[config.mk]
export PLATFORM = asap7
export DESIGN_NAME = enemy_swarm_engine
export DESIGN_NICKNAME = d
export VERILOG_FILES = /design/src/rtl/enemy_swarm_engine.sv
export SDC_FILE = /design/constraint.sdc
export NUM_CORES = 1
export LEC_CHECK = 0
export ABC_CLOCK_PERIOD_IN_PS = 1450
export BUFFER_PORTS_ARGS = -buffer_cell BUFx2_ASAP7_75t_R
export CAP_MARGIN = 20
export CORE_MARGIN = 1
export CORE_UTILIZATION = 45
export CORNER = BC
export DETAILED_ROUTE_END_ITERATION = 10
export PLACE_DENSITY_LB_ADDON = 0.25
export SLEW_MARGIN = 25
export SYNTH_ARGS = -nofsm -noshare
export SYNTH_HDL_FRONTEND = slang
export SYNTH_SLANG_ARGS = --single-unit
[constraint.sdc]
# times in ps, capacitances in fF
create_clock -name vga_clock -period 1450 [get_ports vga_clock]
set_clock_uncertainty 10 [all_clocks]
set_input_delay 217.5 -clock vga_clock [delete_from_list [all_inputs] [get_ports vga_clock]]
set_output_delay 217.5 -clock vga_clock [all_outputs]
set_load 5 [all_outputs]
[src/rtl/enemy_swarm_engine.sv]
// Enemy pool manager: once per frame it walks the pool one slot per clock, moving, bouncing and
// colliding each live enemy with Mario. It also owns lives, invulnerability, score and game-over.
module enemy_swarm_engine #(
  parameter int NUM_ENEMIES     = 4,
  parameter int COORD_W         = 10,
  parameter int CHARACTER_WIDTH = 42,
  parameter int X_MIN           = 40,
  parameter int X_MAX           = 558,
  parameter int STEP            = 2,
  parameter int MAX_LIVES       = 3,
  parameter int INVULN_FRAMES   = 60
) (
  input  logic                           vga_clock,
  input  logic                           reset,
  input  logic                           frame_tick,
  input  logic                           restart,
  input  logic                           spawn_valid,
  input  logic [COORD_W-1:0]             spawn_x,
  input  logic [COORD_W-1:0]             spawn_y,
  input  logic                           spawn_dir,
  output logic                           spawn_ready,
  input  logic [COORD_W-1:0]             mario_x,
  input  logic [COORD_W-1:0]             mario_y,
  input  logic                           mario_falling,
  output logic [NUM_ENEMIES*COORD_W-1:0] enemy_x,
  output logic [NUM_ENEMIES*COORD_W-1:0] enemy_y,
  output logic [NUM_ENEMIES-1:0]         enemy_alive,
  output logic                           stomp_pulse,
  output logic                           hit_pulse,
  output logic [3:0]                     lives,
  output logic [15:0]                    score,
  output logic                           busy,
  output logic                           game_over,
  output logic                           overrun,
  output logic [1:0]                     fsm_state
);

  localparam int IDX_W = (NUM_ENEMIES > 1) ? $clog2(NUM_ENEMIES) : 1;
  localparam int INV_W = (INVULN_FRAMES > 0) ? $clog2(INVULN_FRAMES + 1) : 1;
  localparam logic [IDX_W-1:0]   LAST_IDX = IDX_W'(NUM_ENEMIES - 1);
  localparam logic [COORD_W:0]   STEP_E   = (COORD_W+1)'(STEP);
  localparam logic [COORD_W:0]   XMIN_E   = (COORD_W+1)'(X_MIN);
  localparam logic [COORD_W:0]   XMAX_E   = (COORD_W+1)'(X_MAX);
  localparam logic [COORD_W-1:0] CW_E     = COORD_W'(CHARACTER_WIDTH);
  localparam logic [INV_W-1:0]   INV_INIT = INV_W'(INVULN_FRAMES);
  localparam logic [3:0]         LIVES_INIT = 4'(MAX_LIVES);

  typedef enum logic [1:0] {S_IDLE = 2'd0, S_SCAN = 2'd1, S_GAMEOVER = 2'd2} state_t;

  state_t               state, state_nx;
  logic [IDX_W-1:0]     idx;
  logic [COORD_W-1:0]   x_q [NUM_ENEMIES];
  logic [COORD_W-1:0]   y_q [NUM_ENEMIES];
  logic [NUM_ENEMIES-1:0] dir_q, alive_q;
  logic [INV_W-1:0]     invuln;

  logic [COORD_W:0]     cur_x, sum_x, nx_e;
  logic [COORD_W-1:0]   nx, cur_y, dx, dy;
  logic                 ndir, overlap, stomp, hit, last_life;
  logic [IDX_W-1:0]     spawn_slot;
  logic                 slot_found, spawn_fire;

  // Per-slot datapath for the slot under the scan index; extended by one bit so nothing wraps.
  always_comb begin
    cur_x = {1'b0, x_q[idx]};
    cur_y = y_q[idx];
    sum_x = cur_x + STEP_E;
    nx_e  = cur_x;
    ndir  = dir_q[idx];
    if (dir_q[idx]) begin
      if (sum_x >= XMAX_E) begin
        nx_e = XMAX_E;
        ndir = 1'b0;
      end else begin
        nx_e = sum_x;
      end
    end else begin
      if (cur_x < XMIN_E + STEP_E) begin
        nx_e = XMIN_E;
        ndir = 1'b1;
      end else begin
        nx_e = cur_x - STEP_E;
      end
    end
    nx        = nx_e[COORD_W-1:0];
    dx        = (nx >= mario_x) ? (nx - mario_x) : (mario_x - nx);
    dy        = (cur_y >= mario_y) ? (cur_y - mario_y) : (mario_y - cur_y);
    overlap   = (dx < CW_E) && (dy < CW_E);
    stomp     = (state == S_SCAN) && alive_q[idx] && overlap && mario_falling && (mario_y < cur_y);
    hit       = (state == S_SCAN) && alive_q[idx] && overlap && !stomp && (invuln == '0);
    last_life = hit && (lives == 4'd1);
  end

  // Spawn handshake: a slot is loaded on any edge where spawn_valid && spawn_ready;
  // spawn_ready depends only on state and alive flags, never on spawn_valid.
  always_comb begin
    spawn_slot = '0;
    slot_found = 1'b0;
    for (int i = 0; i < NUM_ENEMIES; i++) begin
      if (!alive_q[i] && !slot_found) begin
        spawn_slot = IDX_W'(i);
        slot_found = 1'b1;
      end
    end
  end

  assign spawn_fire = spawn_valid && spawn_ready;

  always_ff @(posedge vga_clock or posedge reset) begin
    if (reset)        state <= S_IDLE;
    else if (restart) state <= S_IDLE;
    else              state <= state_nx;
  end

  always_comb begin
    state_nx = state;
    case (state)
      S_IDLE:     if (frame_tick) state_nx = S_SCAN;
      S_SCAN: begin
        if (last_life)            state_nx = S_GAMEOVER;
        else if (idx == LAST_IDX) state_nx = S_IDLE;
      end
      S_GAMEOVER: state_nx = S_GAMEOVER;
      default:    state_nx = S_IDLE;
    endcase
  end

  always_comb begin
    busy        = (state == S_SCAN);
    game_over   = (state == S_GAMEOVER);
    spawn_ready = (state == S_IDLE) && !(&alive_q);
    fsm_state   = state;
  end

  always_ff @(posedge vga_clock or posedge reset) begin
    if (reset) begin
      idx         <= '0;
      dir_q       <= '0;
      alive_q     <= '0;
      invuln      <= '0;
      lives       <= LIVES_INIT;
      score       <= '0;
      stomp_pulse <= 1'b0;
      hit_pulse   <= 1'b0;
      overrun     <= 1'b0;
      for (int i = 0; i < NUM_ENEMIES; i++) begin
        x_q[i] <= COORD_W'(X_MIN);
        y_q[i] <= '0;
      end
    end else if (restart) begin
      idx         <= '0;
      dir_q       <= '0;
      alive_q     <= '0;
      invuln      <= '0;
      lives       <= LIVES_INIT;
      score       <= '0;
      stomp_pulse <= 1'b0;
      hit_pulse   <= 1'b0;
      overrun     <= 1'b0;
      for (int i = 0; i < NUM_ENEMIES; i++) begin
        x_q[i] <= COORD_W'(X_MIN);
        y_q[i] <= '0;
      end
    end else begin
      stomp_pulse <= stomp;
      hit_pulse   <= hit;
      case (state)
        S_IDLE: begin
          if (frame_tick) begin
            idx <= '0;
            if (invuln != '0) invuln <= invuln - INV_W'(1);
          end
          if (spawn_fire) begin
            x_q[spawn_slot]     <= spawn_x;
            y_q[spawn_slot]     <= spawn_y;
            dir_q[spawn_slot]   <= spawn_dir;
            alive_q[spawn_slot] <= 1'b1;
          end
        end
        S_SCAN: begin
          if (frame_tick) overrun <= 1'b1;
          if (alive_q[idx]) begin
            x_q[idx]   <= nx;
            dir_q[idx] <= ndir;
          end
          if (stomp) begin
            alive_q[idx] <= 1'b0;
            if (score != 16'hFFFF) score <= score + 16'd1;
          end
          if (hit) begin
            lives  <= lives - 4'd1;
            invuln <= INV_INIT;
          end
          idx <= idx + IDX_W'(1);
        end
        default: ;
      endcase
    end
  end

  for (genvar g = 0; g < NUM_ENEMIES; g++) begin : g_flat
    assign enemy_x[g*COORD_W +: COORD_W] = x_q[g];
    assign enemy_y[g*COORD_W +: COORD_W] = y_q[g];
  end
  assign enemy_alive = alive_q;

endmodule

==> results of run 1 <==
## per-layer routing
| metal | part of all wire (%) | vias to the layer above |
|---|---|---|
| M7 | 0 | - |
| M6 | 0 | 0 |
| M5 | 3.2 | 0 |
| M4 | 11 | 135 |
| M3 | 47 | 889 |
| M2 | 38 | 6838 |
| M1 | - | 4455 |
## worst max-delay path by stage
stage                 from        to  slack (ps)  depth (start not counted)
floorplan           idx[1]  score[1]         860                         20
CTS                 idx[0]  score[0]         714                         18
global placement    idx[0]  score[0]         728                         18
global route        idx[0]  score[0]         678                         18
detailed placement  idx[0]  score[0]         718                         18
finish              idx[1]  score[0]         696                         18
## final cells by class
class                   count  area share, %
multi-input cells         807           53.4
flip-flops and latches    121           26.9
repair buffers            163           7.16
inverters                 160           4.15
tie cells                 121           3.11
clock buffers              20           2.36
well taps                 134           2.30
clock inverters            12          0.625
## power breakdown
group	total, W	internal, W	leakage, nW	switching (W)
clock	0.000142	0.0000825	4.62	0.0000595
sequential	0.000130	0.000111	13.1	0.0000184
combinational	0.000412	0.000185	73.4	0.000227
## stage by stage
| step | hold WS (ps) | setup WS, ps | util [%] |
|---|---|---|---|
| 4_1_cts | 28.9 | 714 | 51.8 |
| 5_1_grt | 29.9 | 678 | 51.9 |
| 3_3_place_gp | 28.4 | 728 | 50.2 |
| 2_1_floorplan | 26.8 | 860 | - |
| 6_report | 29.2 | 696 | 51.9 |
| 3_5_place_dp | 28.7 | 718 | 50.2 |
## flip-flops by register name, indices dropped and copies added, names as in the netlist
name	count
dir_q	4
hit_pulse	1
overrun	1
enemy_x	40
idx	2
lives	4
enemy_y	40
invuln	6
fsm_state	2
enemy_alive	4
score	16
stomp_pulse	1
## cells by family (layout without fill, tap and decap cells)
logic type	count (synthesis)	in the layout
AND/OR/NAND/NOR	314	314
other	1	121
AO/OA/AOI/OAI	428	428
buffers and inverters	225	355
adder cells (fa/ha/maj)	26	26
flip-flops	121	121
XOR/XNOR	39	39
## cell usage in the layout, fill, tap and decap left out, types with 29 or more instances in the layout
| master | synthesis | routed |
|---|---|---|
| AND2x2 | 61 | 61 |
| AND3x1 | 34 | 34 |
| AO21x1 | 117 | 117 |
| AO32x1 | 33 | 33 |
| AOI21x1 | 29 | 29 |
| BUFx2 | 57 | 158 |
| DFFASRHQNx1 | 121 | 121 |
| INVx1 | 158 | 157 |
| NAND2x1 | 112 | 112 |
| OA211x2 | 75 | 75 |
| OA21x2 | 56 | 56 |
| TIEHIx1 | 1 | 121 |
==> metrics.md, run 1 <==
| Metric | Value |
|---|---|
| Most used DFF post-synth | DFFASRHQNx1 |
| Crit Path Max Fanout | 77 |
| Post-synthesis sequential area ratio | 30.8% |
| Rel. slew slack | 36.8% |
| Most frequent cell after synthesis | INVx1 |
| Placed Cells | 1,505 |
| Worst path bufs/invs | 1 |
| Pins Over Slew Limit | 0 |
| Status | completed |
| Via-to-Cell Ratio | 8.01 |
| Mapped Cells | 1,154 |
| Flop-to-flop setup slack | 696 ps |
| Die Wd | 20.2 µm |
| Min cycle time layout | 754 ps |
| CTS Root Cell | BUFx4 |
| Busiest grt layer | M2 |
| Diodes inserted | 0 |
| Grt total ovfl | 0 |
| CTS tree | built |
| Largest family of logic cells by synthesized area | compound AO/OA/AOI/OAI gates |
| Vias in the first global route | 10,700 |
| Max Root-Sink Buffers | 2 |
| Synth area leader | DFFASRHQNx1 |
| GR Layer Usage M4 | 2.93% |
| M3 wire length | 1790 µm |
| Clock Latency Late Sink | 64 ps |
| Post-synthesis xor/xnor area fraction | 4.20% |
| Worst-Margin Slew | 202 ps |
| Starting DRT DRC Count | 451 |
| WL M2 | 1460 µm |
| Synth top area share | 30.8% |
| Crit Path Class | reg -> reg |
| Simple-Gate Fraction of Synth Area | 19.7% |
| GRT Util Overall | 11.1% |
| Reg2reg start | idx[1] |
| Drt pass-1 iters | 4 |
| Initial Util | 45.4% |
| R2R cell count | 18 |
| CP max-delay cell | AND5x2 |
| M2 Usage GRT | 27.7% |
| Clk slew on worst S/H paths | 12 ps |
| Post-DP Area | 165 µm² |
| Drc violations | 0 |
| Adder-cell share of the synthesized area | 2.29% |
| Top cells by area, synth | DFFASRHQNx1 (31%), AO21x1 (6.9%), NAND2x1 (6.6%) |
| Max Fclk | 1.33 GHz |
| Period utilisation layout | 52.0% |
| Worst r2r dst | score[0] |
| Worst path top cell family by delay | compound AO/OA/AOI/OAI gates |
| CP cell instances | BUFx3 > AND2x2 > AO211x2 > AO222x2 > OR5x1 > AO22x1 > NAND2x1 > AO32x1 > XNOR2x2 > AND5x2 > AOI221x1 > OA211x2 > AO221x1 > XOR2x2 > NOR3x2 > AND5x2 > XNOR2x2 > AND2x2 |
| Ports | 159 |
| Leakage power | 91.1 nW |
| Area delta synth->final | 14.3% |
| Via count | 12,300 |
| H-tree depth | 4 |
| Yosys cell types | 45 |
| Routed wl M4 | 432 µm |
| Cts bufs inserted | 17 |
| Global-route wire length before repair | 5800 µm |
| Hold EP | dir_q[2] |
| Hold path depth | 1 |
| FFs w/ async S/R, synth | 100% |
| PostCTS Resize Cnt | 0 |
| Syn avg cell area | 0.129 µm² |
| Sequential cell area | 45.9 µm² |
| Hold Startpoint | dir_q[2] |
| Critical Path RT | 1488 ps |
| Share of cells above drive strength 1 | 36.6% |
| Crit. End Element | register |
| Die Ht | 20.2 µm |
| Setup TNS | 0 ps |
| Postcts setup bufs | 0 |
| Port-buffer cells | 158 |
| Row cnt | 67 |
| Max_cap viols | 0 |
| Compound-Gate Fraction of Synth Area | 34.9% |
| Final ANT Viol Nets | 0 |
| Max stage delay on crit path | 57 ps |
| DIE AREA | 408 µm² |
| Final Hold Fails | 0 |
| Power Total | 0.000684 W |
| Wirelength, routed | 3800 µm |
| Largest net degree at the start of global routing | 78 |
| GR Util M3 | 21.0% |
| Max IR drop VDD | 1.32 mV |
| Footprint of the multi-input gates | 90.8 µm² |
| Commonest cells post-synth | INVx1 (158), DFFASRHQNx1 (121), AO21x1 (117), NAND2x1 (112), OA211x2 (75) |
| Final #Nets | 1,438 |
| Routed WL per cell | 2.47 µm |
| Finish-stage setup viols | 0 |
| Worst setup SP type | register |
| Synthesized cell area | 149 µm² |
| Hold-fix buffers, CTS | 0 |
| Final std cells w/o fill | 1,538 |
| Detailed placer's ending HPWL | 2880 µm |
| Crit path DAT | 792 ps |
| CTS sink count | 121 |
| Filler cells | 1,766 |
| Worst Hold Class | reg -> reg |
| Design Area, Final | 170 µm² |
| Yosys warns | 1 |
| GPL Wtd Cong | 0.605 |
| RSZ-0062 raised after global routing | false |
| PwrDens | 4020 nW/µm² |
| Yosys reg bits | 121 |
| Core area | 328 µm² |
Power figures use the tool's default switching activity.
==> run 2, diff against run 1 <==
--- a/config.mk
+++ b/config.mk
@@ -5,7 +5,8 @@
 export SDC_FILE = /design/constraint.sdc
 export NUM_CORES = 1
 export LEC_CHECK = 0
-export ABC_CLOCK_PERIOD_IN_PS = 1450
+export ABC_AREA = 1
+export ABC_CLOCK_PERIOD_IN_PS = 682
 export BUFFER_PORTS_ARGS = -buffer_cell BUFx2_ASAP7_75t_R
 export CAP_MARGIN = 20
 export CORE_MARGIN = 1
==> constraint.sdc (replaced) <==
# times in ps, capacitances in fF
create_clock -name vga_clock -period 682 [get_ports vga_clock]
set_clock_uncertainty 10 [all_clocks]
set_input_delay 102.3 -clock vga_clock [delete_from_list [all_inputs] [get_ports vga_clock]]
set_output_delay 102.3 -clock vga_clock [all_outputs]
set_load 5 [all_outputs]
==> run 2 against run 1 <==
First-iteration DRC count is 38% lower. Power grew to 3.6 times the previous value. Largest power group unchanged. Highest routed layer unchanged. Non-clock buffer count increased by 11. Global-route usage fell by 0.11 points. Clock power grew 120%. Sequential power grew to 2.8 times the previous value. Wire length up 5.3%. Via count grew 3.4%. Cell count up 17%. Largest cell class unchanged.
==> metrics.md, run 2 <==
| Metric | Value |
|---|---|
| Most used DFF post-synth | DFFASRHQNx1 |
| Via count | 12,700 |
| CTS tree | built |
| Post-DP Area | 181 µm² |
| Setup TNS | 0 ps |
| Final Hold Fails | 0 |
| RSZ-0062 raised after global routing | false |
| Vias in the first global route | 11,600 |
| Clock Latency Late Sink | 63 ps |
| Period utilisation layout | 95.7% |
| Yosys reg bits | 121 |
| Yosys warns | 1 |
| Largest net degree at the start of global routing | 48 |
| Critical Path RT | 720 ps |
| Row cnt | 70 |
| Clk slew on worst S/H paths | 12 ps |
| Leakage power | 98.5 nW |
| Max_cap viols | 0 |
| Worst-Margin Slew | 124 ps |
| Via-to-Cell Ratio | 7.06 |
| Most frequent cell after synthesis | INVx1 |
| GPL Wtd Cong | 0.593 |
| DIE AREA | 441 µm² |
| Max Root-Sink Buffers | 2 |
| Most common cell after layout, fill and taps aside | INVx1 |
| Max IR drop VDD | 4.96 mV |
| Cts bufs inserted | 17 |
| Final ANT Viol Nets | 0 |
| Ports | 159 |
| Initial Util | 45.4% |
| Die Ht | 21.0 µm |
| Diodes inserted | 0 |
| Filler cells | 1,994 |
| Grt total ovfl | 0 |
| Detailed placer's ending HPWL | 3160 µm |
| Final Util | 52.0% |
| CTS Root Cell | BUFx4 |
| Most frequent cells in the layout | INVx1 (249), NAND2x1 (223), NOR2x1 (181), BUFx2 (160) |
| Max stage delay on crit path | 47 ps |
| Worst setup SP type | register |
| Footprint of the multi-input gates | 101 µm² |
| CTS sink count | 121 |
| Design Area, Final | 186 µm² |
| GR Layer Usage M4 | 3.16% |
| Hold-fix buffers, CTS | 0 |
| Max Fclk | 1.53 GHz |
| GRT Util Overall | 11.0% |
| GR Util M3 | 22.7% |
| Finish-stage setup viols | 0 |
| Crit Path Class | reg -> reg |
| Area delta synth->final | 14.7% |
| Routed WL per cell | 2.22 µm |
| Wirelength, routed | 4000 µm |
| PwrDens | 13,000 nW/µm² |
| Mapped Cells | 1,377 |
| Final #Nets | 1,697 |
| Die Wd | 21.0 µm |
| Status | completed |
| Post-synthesis sequential area ratio | 28.2% |
| FFs w/ async S/R, synth | 100% |
| Synth area leader | DFFASRHQNx1 |
| Core area | 358 µm² |
| Port-buffer cells | 158 |
| Most Frequent Cell on Critical Path | AOI21x1 |
| Drc violations | 0 |
| Drt pass-1 iters | 4 |
| Worst Hold Class | reg -> reg |
| Commonest cells post-synth | INVx1 (250), NAND2x1 (223), NOR2x1 (181), DFFASRHQNx1 (121), OAI21x1 (91) |
| Rel. slew slack | 61.3% |
| Share of cells above drive strength 1 | 22.5% |
| Synth top area share | 28.2% |
| Crit path DAT | 690 ps |
| Sequential cell area | 45.9 µm² |
| Synthesized cell area | 163 µm² |
| Top cells by area, synth | DFFASRHQNx1 (28%), NAND2x1 (12%), NOR2x1 (9.7%) |
| Starting DRT DRC Count | 281 |
| Syn avg cell area | 0.118 µm² |
| CP max-delay cell | DFFASRHQNx1 |
| M2 Usage GRT | 25.3% |
| H-tree depth | 4 |
| Global-route wire length before repair | 6080 µm |
| Yosys cell types | 37 |
| Busiest grt layer | M2 |
| Min cycle time layout | 653 ps |
| Crit. End Element | register |
| Hold_ws | 29.7 ps |
| Pins Over Slew Limit | 0 |
| Crit Path Max Fanout | 28 |
[run 2: repair_timing]
item	CTS	global route
gates resized for setup	0	2
setup buffers	0	5
hold endpoints to repair	0	0
setup endpoints to repair	0	27
[run 2: layout make-up]
| cell class | instances | area share, % |
|---|---|---|
| clock buffers | 24 | 2.42 |
| multi-input cells | 959 | 54.4 |
| flip-flops and latches | 121 | 24.6 |
| tie cells | 121 | 2.84 |
| clock inverters | 8 | 0.375 |
| well taps | 140 | 2.19 |
| inverters | 256 | 6.08 |
| repair buffers | 174 | 7.13 |
[run 2: layer usage]
layer	vias to the layer above	routed length (µm)
M7	-	0
M6	0	0
M5	0	117
M4	146	437
M3	777	1980
M2	6944	1470
M1	4866	-
[run 2: critical path, delay by kind of cell (launching register included)]
kind / cells / cell delay [ps]
compound gates: 8 / 163
flops: 1 / 47
simple gates: 15 / 232
xor+xnor: 1 / 39
buf+inv: 6 / 121
[run 2: power by group]
group          total (W)  internal, W  switching, W
registers       0.000359     0.000299     0.0000599
logic            0.00177     0.000601       0.00116
clock network   0.000308     0.000188      0.000119
[run 2: worst paths after layout]
path	startpoint	to	slack, ps	cells after the start
worst max-delay path	idx[0]	score[4]	29	30
worst min-delay path	enemy_x[0]	enemy_x[0]	30	1
worst max register to register	idx[0]	score[4]	29	30
worst min register to register	enemy_x[0]	enemy_x[0]	30	1
max in group asynchronous	reset	enemy_y[31]	517	3
min in group asynchronous	reset	score[7]	40	2
[run 2: kinds of logic (layout without fill, tap and decap cells)]
group                    after synthesis  in the layout  share of synthesized area [%]
AND/OR/NAND/NOR                      538            538                           31.2
adder cells (fa/ha/maj)                1              1                         0.0807
XOR/XNOR                              32             32                           3.16
AO/OA/AOI/OAI                        388            388                           27.9
buffers and inverters                296            462                           9.38
flip-flops                           121            121                           28.2
other                                  1            121                         0.0269
[run 2: metrics by stage]
stage               power (W)  cells  worst slack (ps)
finish                0.00243   1803              29.3
global route          0.00252   1803             0.737
CTS                   0.00242   1798             0.755
detailed placement    0.00211   1766           -0.0460
global placement      0.00210   1764              7.37
floorplan             0.00189   1497               121
==> run 3, diff against run 2 <==
--- a/config.mk
+++ b/config.mk
@@ -5,7 +5,6 @@
 export SDC_FILE = /design/constraint.sdc
 export NUM_CORES = 1
 export LEC_CHECK = 0
-export ABC_AREA = 1
 export ABC_CLOCK_PERIOD_IN_PS = 682
 export BUFFER_PORTS_ARGS = -buffer_cell BUFx2_ASAP7_75t_R
 export CAP_MARGIN = 20
@@ -13,7 +12,7 @@
 export CORE_UTILIZATION = 45
 export CORNER = BC
 export DETAILED_ROUTE_END_ITERATION = 10
-export PLACE_DENSITY_LB_ADDON = 0.25
+export PLACE_DENSITY = 0.69
 export SLEW_MARGIN = 25
 export SYNTH_ARGS = -nofsm -noshare
 export SYNTH_HDL_FRONTEND = slang
--- a/constraint.sdc
+++ b/constraint.sdc
@@ -3,4 +3,4 @@
 set_clock_uncertainty 10 [all_clocks]
 set_input_delay 102.3 -clock vga_clock [delete_from_list [all_inputs] [get_ports vga_clock]]
 set_output_delay 102.3 -clock vga_clock [all_outputs]
-set_load 5 [all_outputs]
+set_load 0.5 [all_outputs]
==> run 3 against run 2 <==
Clock power shrank 6%. Fmax shrank 2.3%. Combinational power shrank 52%. Non-clock buffer count shrank 6. Sequential power shrank 23%. Critical path depth shrank 12. Via count shrank 1.5%. Largest cell class unchanged. Largest power group unchanged.
==> metrics.md, run 3 (synthesis results as in run 1) <==
| Metric | Value |
|---|---|
| CTS tree | built |
| Share of cells above drive strength 1 | 37.0% |
| Die Ht | 20.2 µm |
| CTS sink count | 121 |
| Power Total | 0.00141 W |
| Ports | 159 |
| Leakage power | 91.5 nW |
| CP max-delay cell | DFFASRHQNx1 |
| Via-to-Cell Ratio | 8.12 |
| Final Hold Fails | 0 |
| Crit Path Max Fanout | 29 |
| Global-route wire length before repair | 5790 µm |
| Most frequent cells in the layout | BUFx2 (159), INVx1 (157), DFFASRHQNx1 (121), TIEHIx1 (121), AO21x1 (117) |
| Port-buffer cells | 158 |
| Status | completed |
| Worst Hold Class | reg -> reg |
| Area delta synth->final | 14.7% |
| Via count | 12,500 |
| Vias in the first global route | 10,800 |
| Wirelength, routed | 3880 µm |
| Initial Util | 45.4% |
| Critical Path RT | 729 ps |
| Max Fclk | 1.50 GHz |
| Placed Cells | 1,511 |
| CP cell instances | BUFx3 > AND2x2 > AO211x2 > AO222x2 > OR5x1 > AO22x2 > AOI221x1 > AOI211x1 > NOR2x1 > MAJx2 > AOI221x1 > OA211x2 > AO221x1 > XOR2x2 > NOR3x2 > AND4x1 > NOR3x1 > AO22x1 |
| Max IR drop VDD | 2.78 mV |
| Crit Path Class | reg -> reg |
| Diodes inserted | 0 |
| DIE AREA | 408 µm² |
| Most common cell after layout, fill and taps aside | BUFx2 |
| Final #Nets | 1,444 |
| Core area | 328 µm² |
| Flop-to-flop setup slack | 14 ps |
| Min cycle time layout | 668 ps |
| Largest net degree at the start of global routing | 69 |
| Row cnt | 67 |
| Hold-fix buffers, CTS | 0 |
| Finish-stage setup viols | 0 |
| Grt total ovfl | 0 |
| Clock Latency Late Sink | 66 ps |
| PwrDens | 8270 nW/µm² |
| Worst-Margin Slew | 205 ps |
| Max_cap viols | 0 |
| Final std cells w/o fill | 1,544 |
| Clk slew on worst S/H paths | 11 ps |
| Detailed placer's ending HPWL | 2930 µm |
| GPL Wtd Cong | 0.593 |
| Most Frequent Cell on Critical Path | AOI221x1 |
| H-tree depth | 4 |
| RSZ-0062 raised after global routing | false |
| GRT Util Overall | 11.1% |
| Cts bufs inserted | 17 |
| Max stage delay on crit path | 51 ps |
| Drt pass-1 iters | 5 |
| Routed WL per cell | 2.52 µm |
| Starting DRT DRC Count | 319 |
| Setup TNS | 0 ps |
| Final ANT Viol Nets | 0 |
| CTS Root Cell | BUFx4 |
| Crit. End Element | register |
| Die Wd | 20.2 µm |
| Rel. slew slack | 36.1% |
| Worst setup SP type | register |
| Crit path DAT | 715 ps |
| Max Root-Sink Buffers | 2 |
| Pins Over Slew Limit | 0 |
| Period utilisation layout | 97.9% |
| Drc violations | 0 |
-- run 3: cell count changes in the layout (fill, tap and decap cells not counted), moves of 40 or more --
cell and delta:
NOR2x1 -153, NAND2x1 -111, INVx1 -92, OA211x2 +71
OAI21x1 -69, AO21x1 +65, AO22x1 -43, AOI21x1 -40
-- run 3: worst paths after layout --
path / cells past startpoint / startpoint / to
worst max-delay path: 18 / idx[1] / invuln[1]
worst min-delay path: 1 / dir_q[2] / dir_q[2]
worst max register to register: 18 / idx[1] / invuln[1]
worst min register to register: 1 / dir_q[2] / dir_q[2]
max in group asynchronous: 3 / reset / lives[0]
min in group asynchronous: 2 / reset / enemy_x[12]
-- run 3: final cells by class --
cell class,count,area [µm²]
flip-flops and latches,121,45.9
repair buffers,168,12.5
well taps,134,3.91
inverters,160,7.07
clock inverters,13,1.36
tie cells,121,5.29
clock buffers,19,3.67
fillers,1752,157
multi-input cells,808,91.1
-- run 3: timing repair --
action                     4_1_cts  5_1_grt
hold endpoints to repair         0        0
resized for setup                0        2
setup buffers                    0        0
setup endpoints to repair        0       16
-- run 3: per-layer routing --
| layer | global-route usage (%) | vias to the layer above | wire [µm] |
|---|---|---|---|
| M7 | 0.0829 | - | 3 |
| M6 | 0.0154 | 2 | 0 |
| M5 | 2.84 | 2 | 133 |
| M4 | 2.99 | 158 | 492 |
| M3 | 21.5 | 970 | 1820 |
| M2 | 27.1 | 6938 | 1430 |
| M1 | - | 4471 | - |
-- run 3: power by group --
group	switching (W)	total, W	leakage, nW	internal (W)
clock network	0.000128	0.000290	4.34	0.000162
registers	0.0000392	0.000276	13.1	0.000237
logic	0.000452	0.000846	74.0	0.000394
total	0.000619	0.00141	91.5	0.000794
-- run 3: critical path: cells and delay by family (launching register included) --
| kind | cells | cell delay, ps |
|---|---|---|
| DFF | 1 | 51 |
| adders and majority gates | 1 | 32 |
| buffers and inverters | 1 | 32 |
| and+or+nand+nor | 6 | 201 |
| xor gates and xnor gates | 1 | 24 |
| AOI/OAI and AO/OA | 9 | 286 |
-- run 3: stage by stage --
stage	utilization, %	cell area, µm²	setup WS [ps]	hold slack (ps)
finish	52.0	171	14.0	28.8
floorplan	-	154	92.3	26.8
global route	52.0	171	8.37	30.7
global placement	50.4	165	14.0	28.5
detailed placement	50.4	165	4.60	28.9
CTS	52.0	171	2.14	29.1
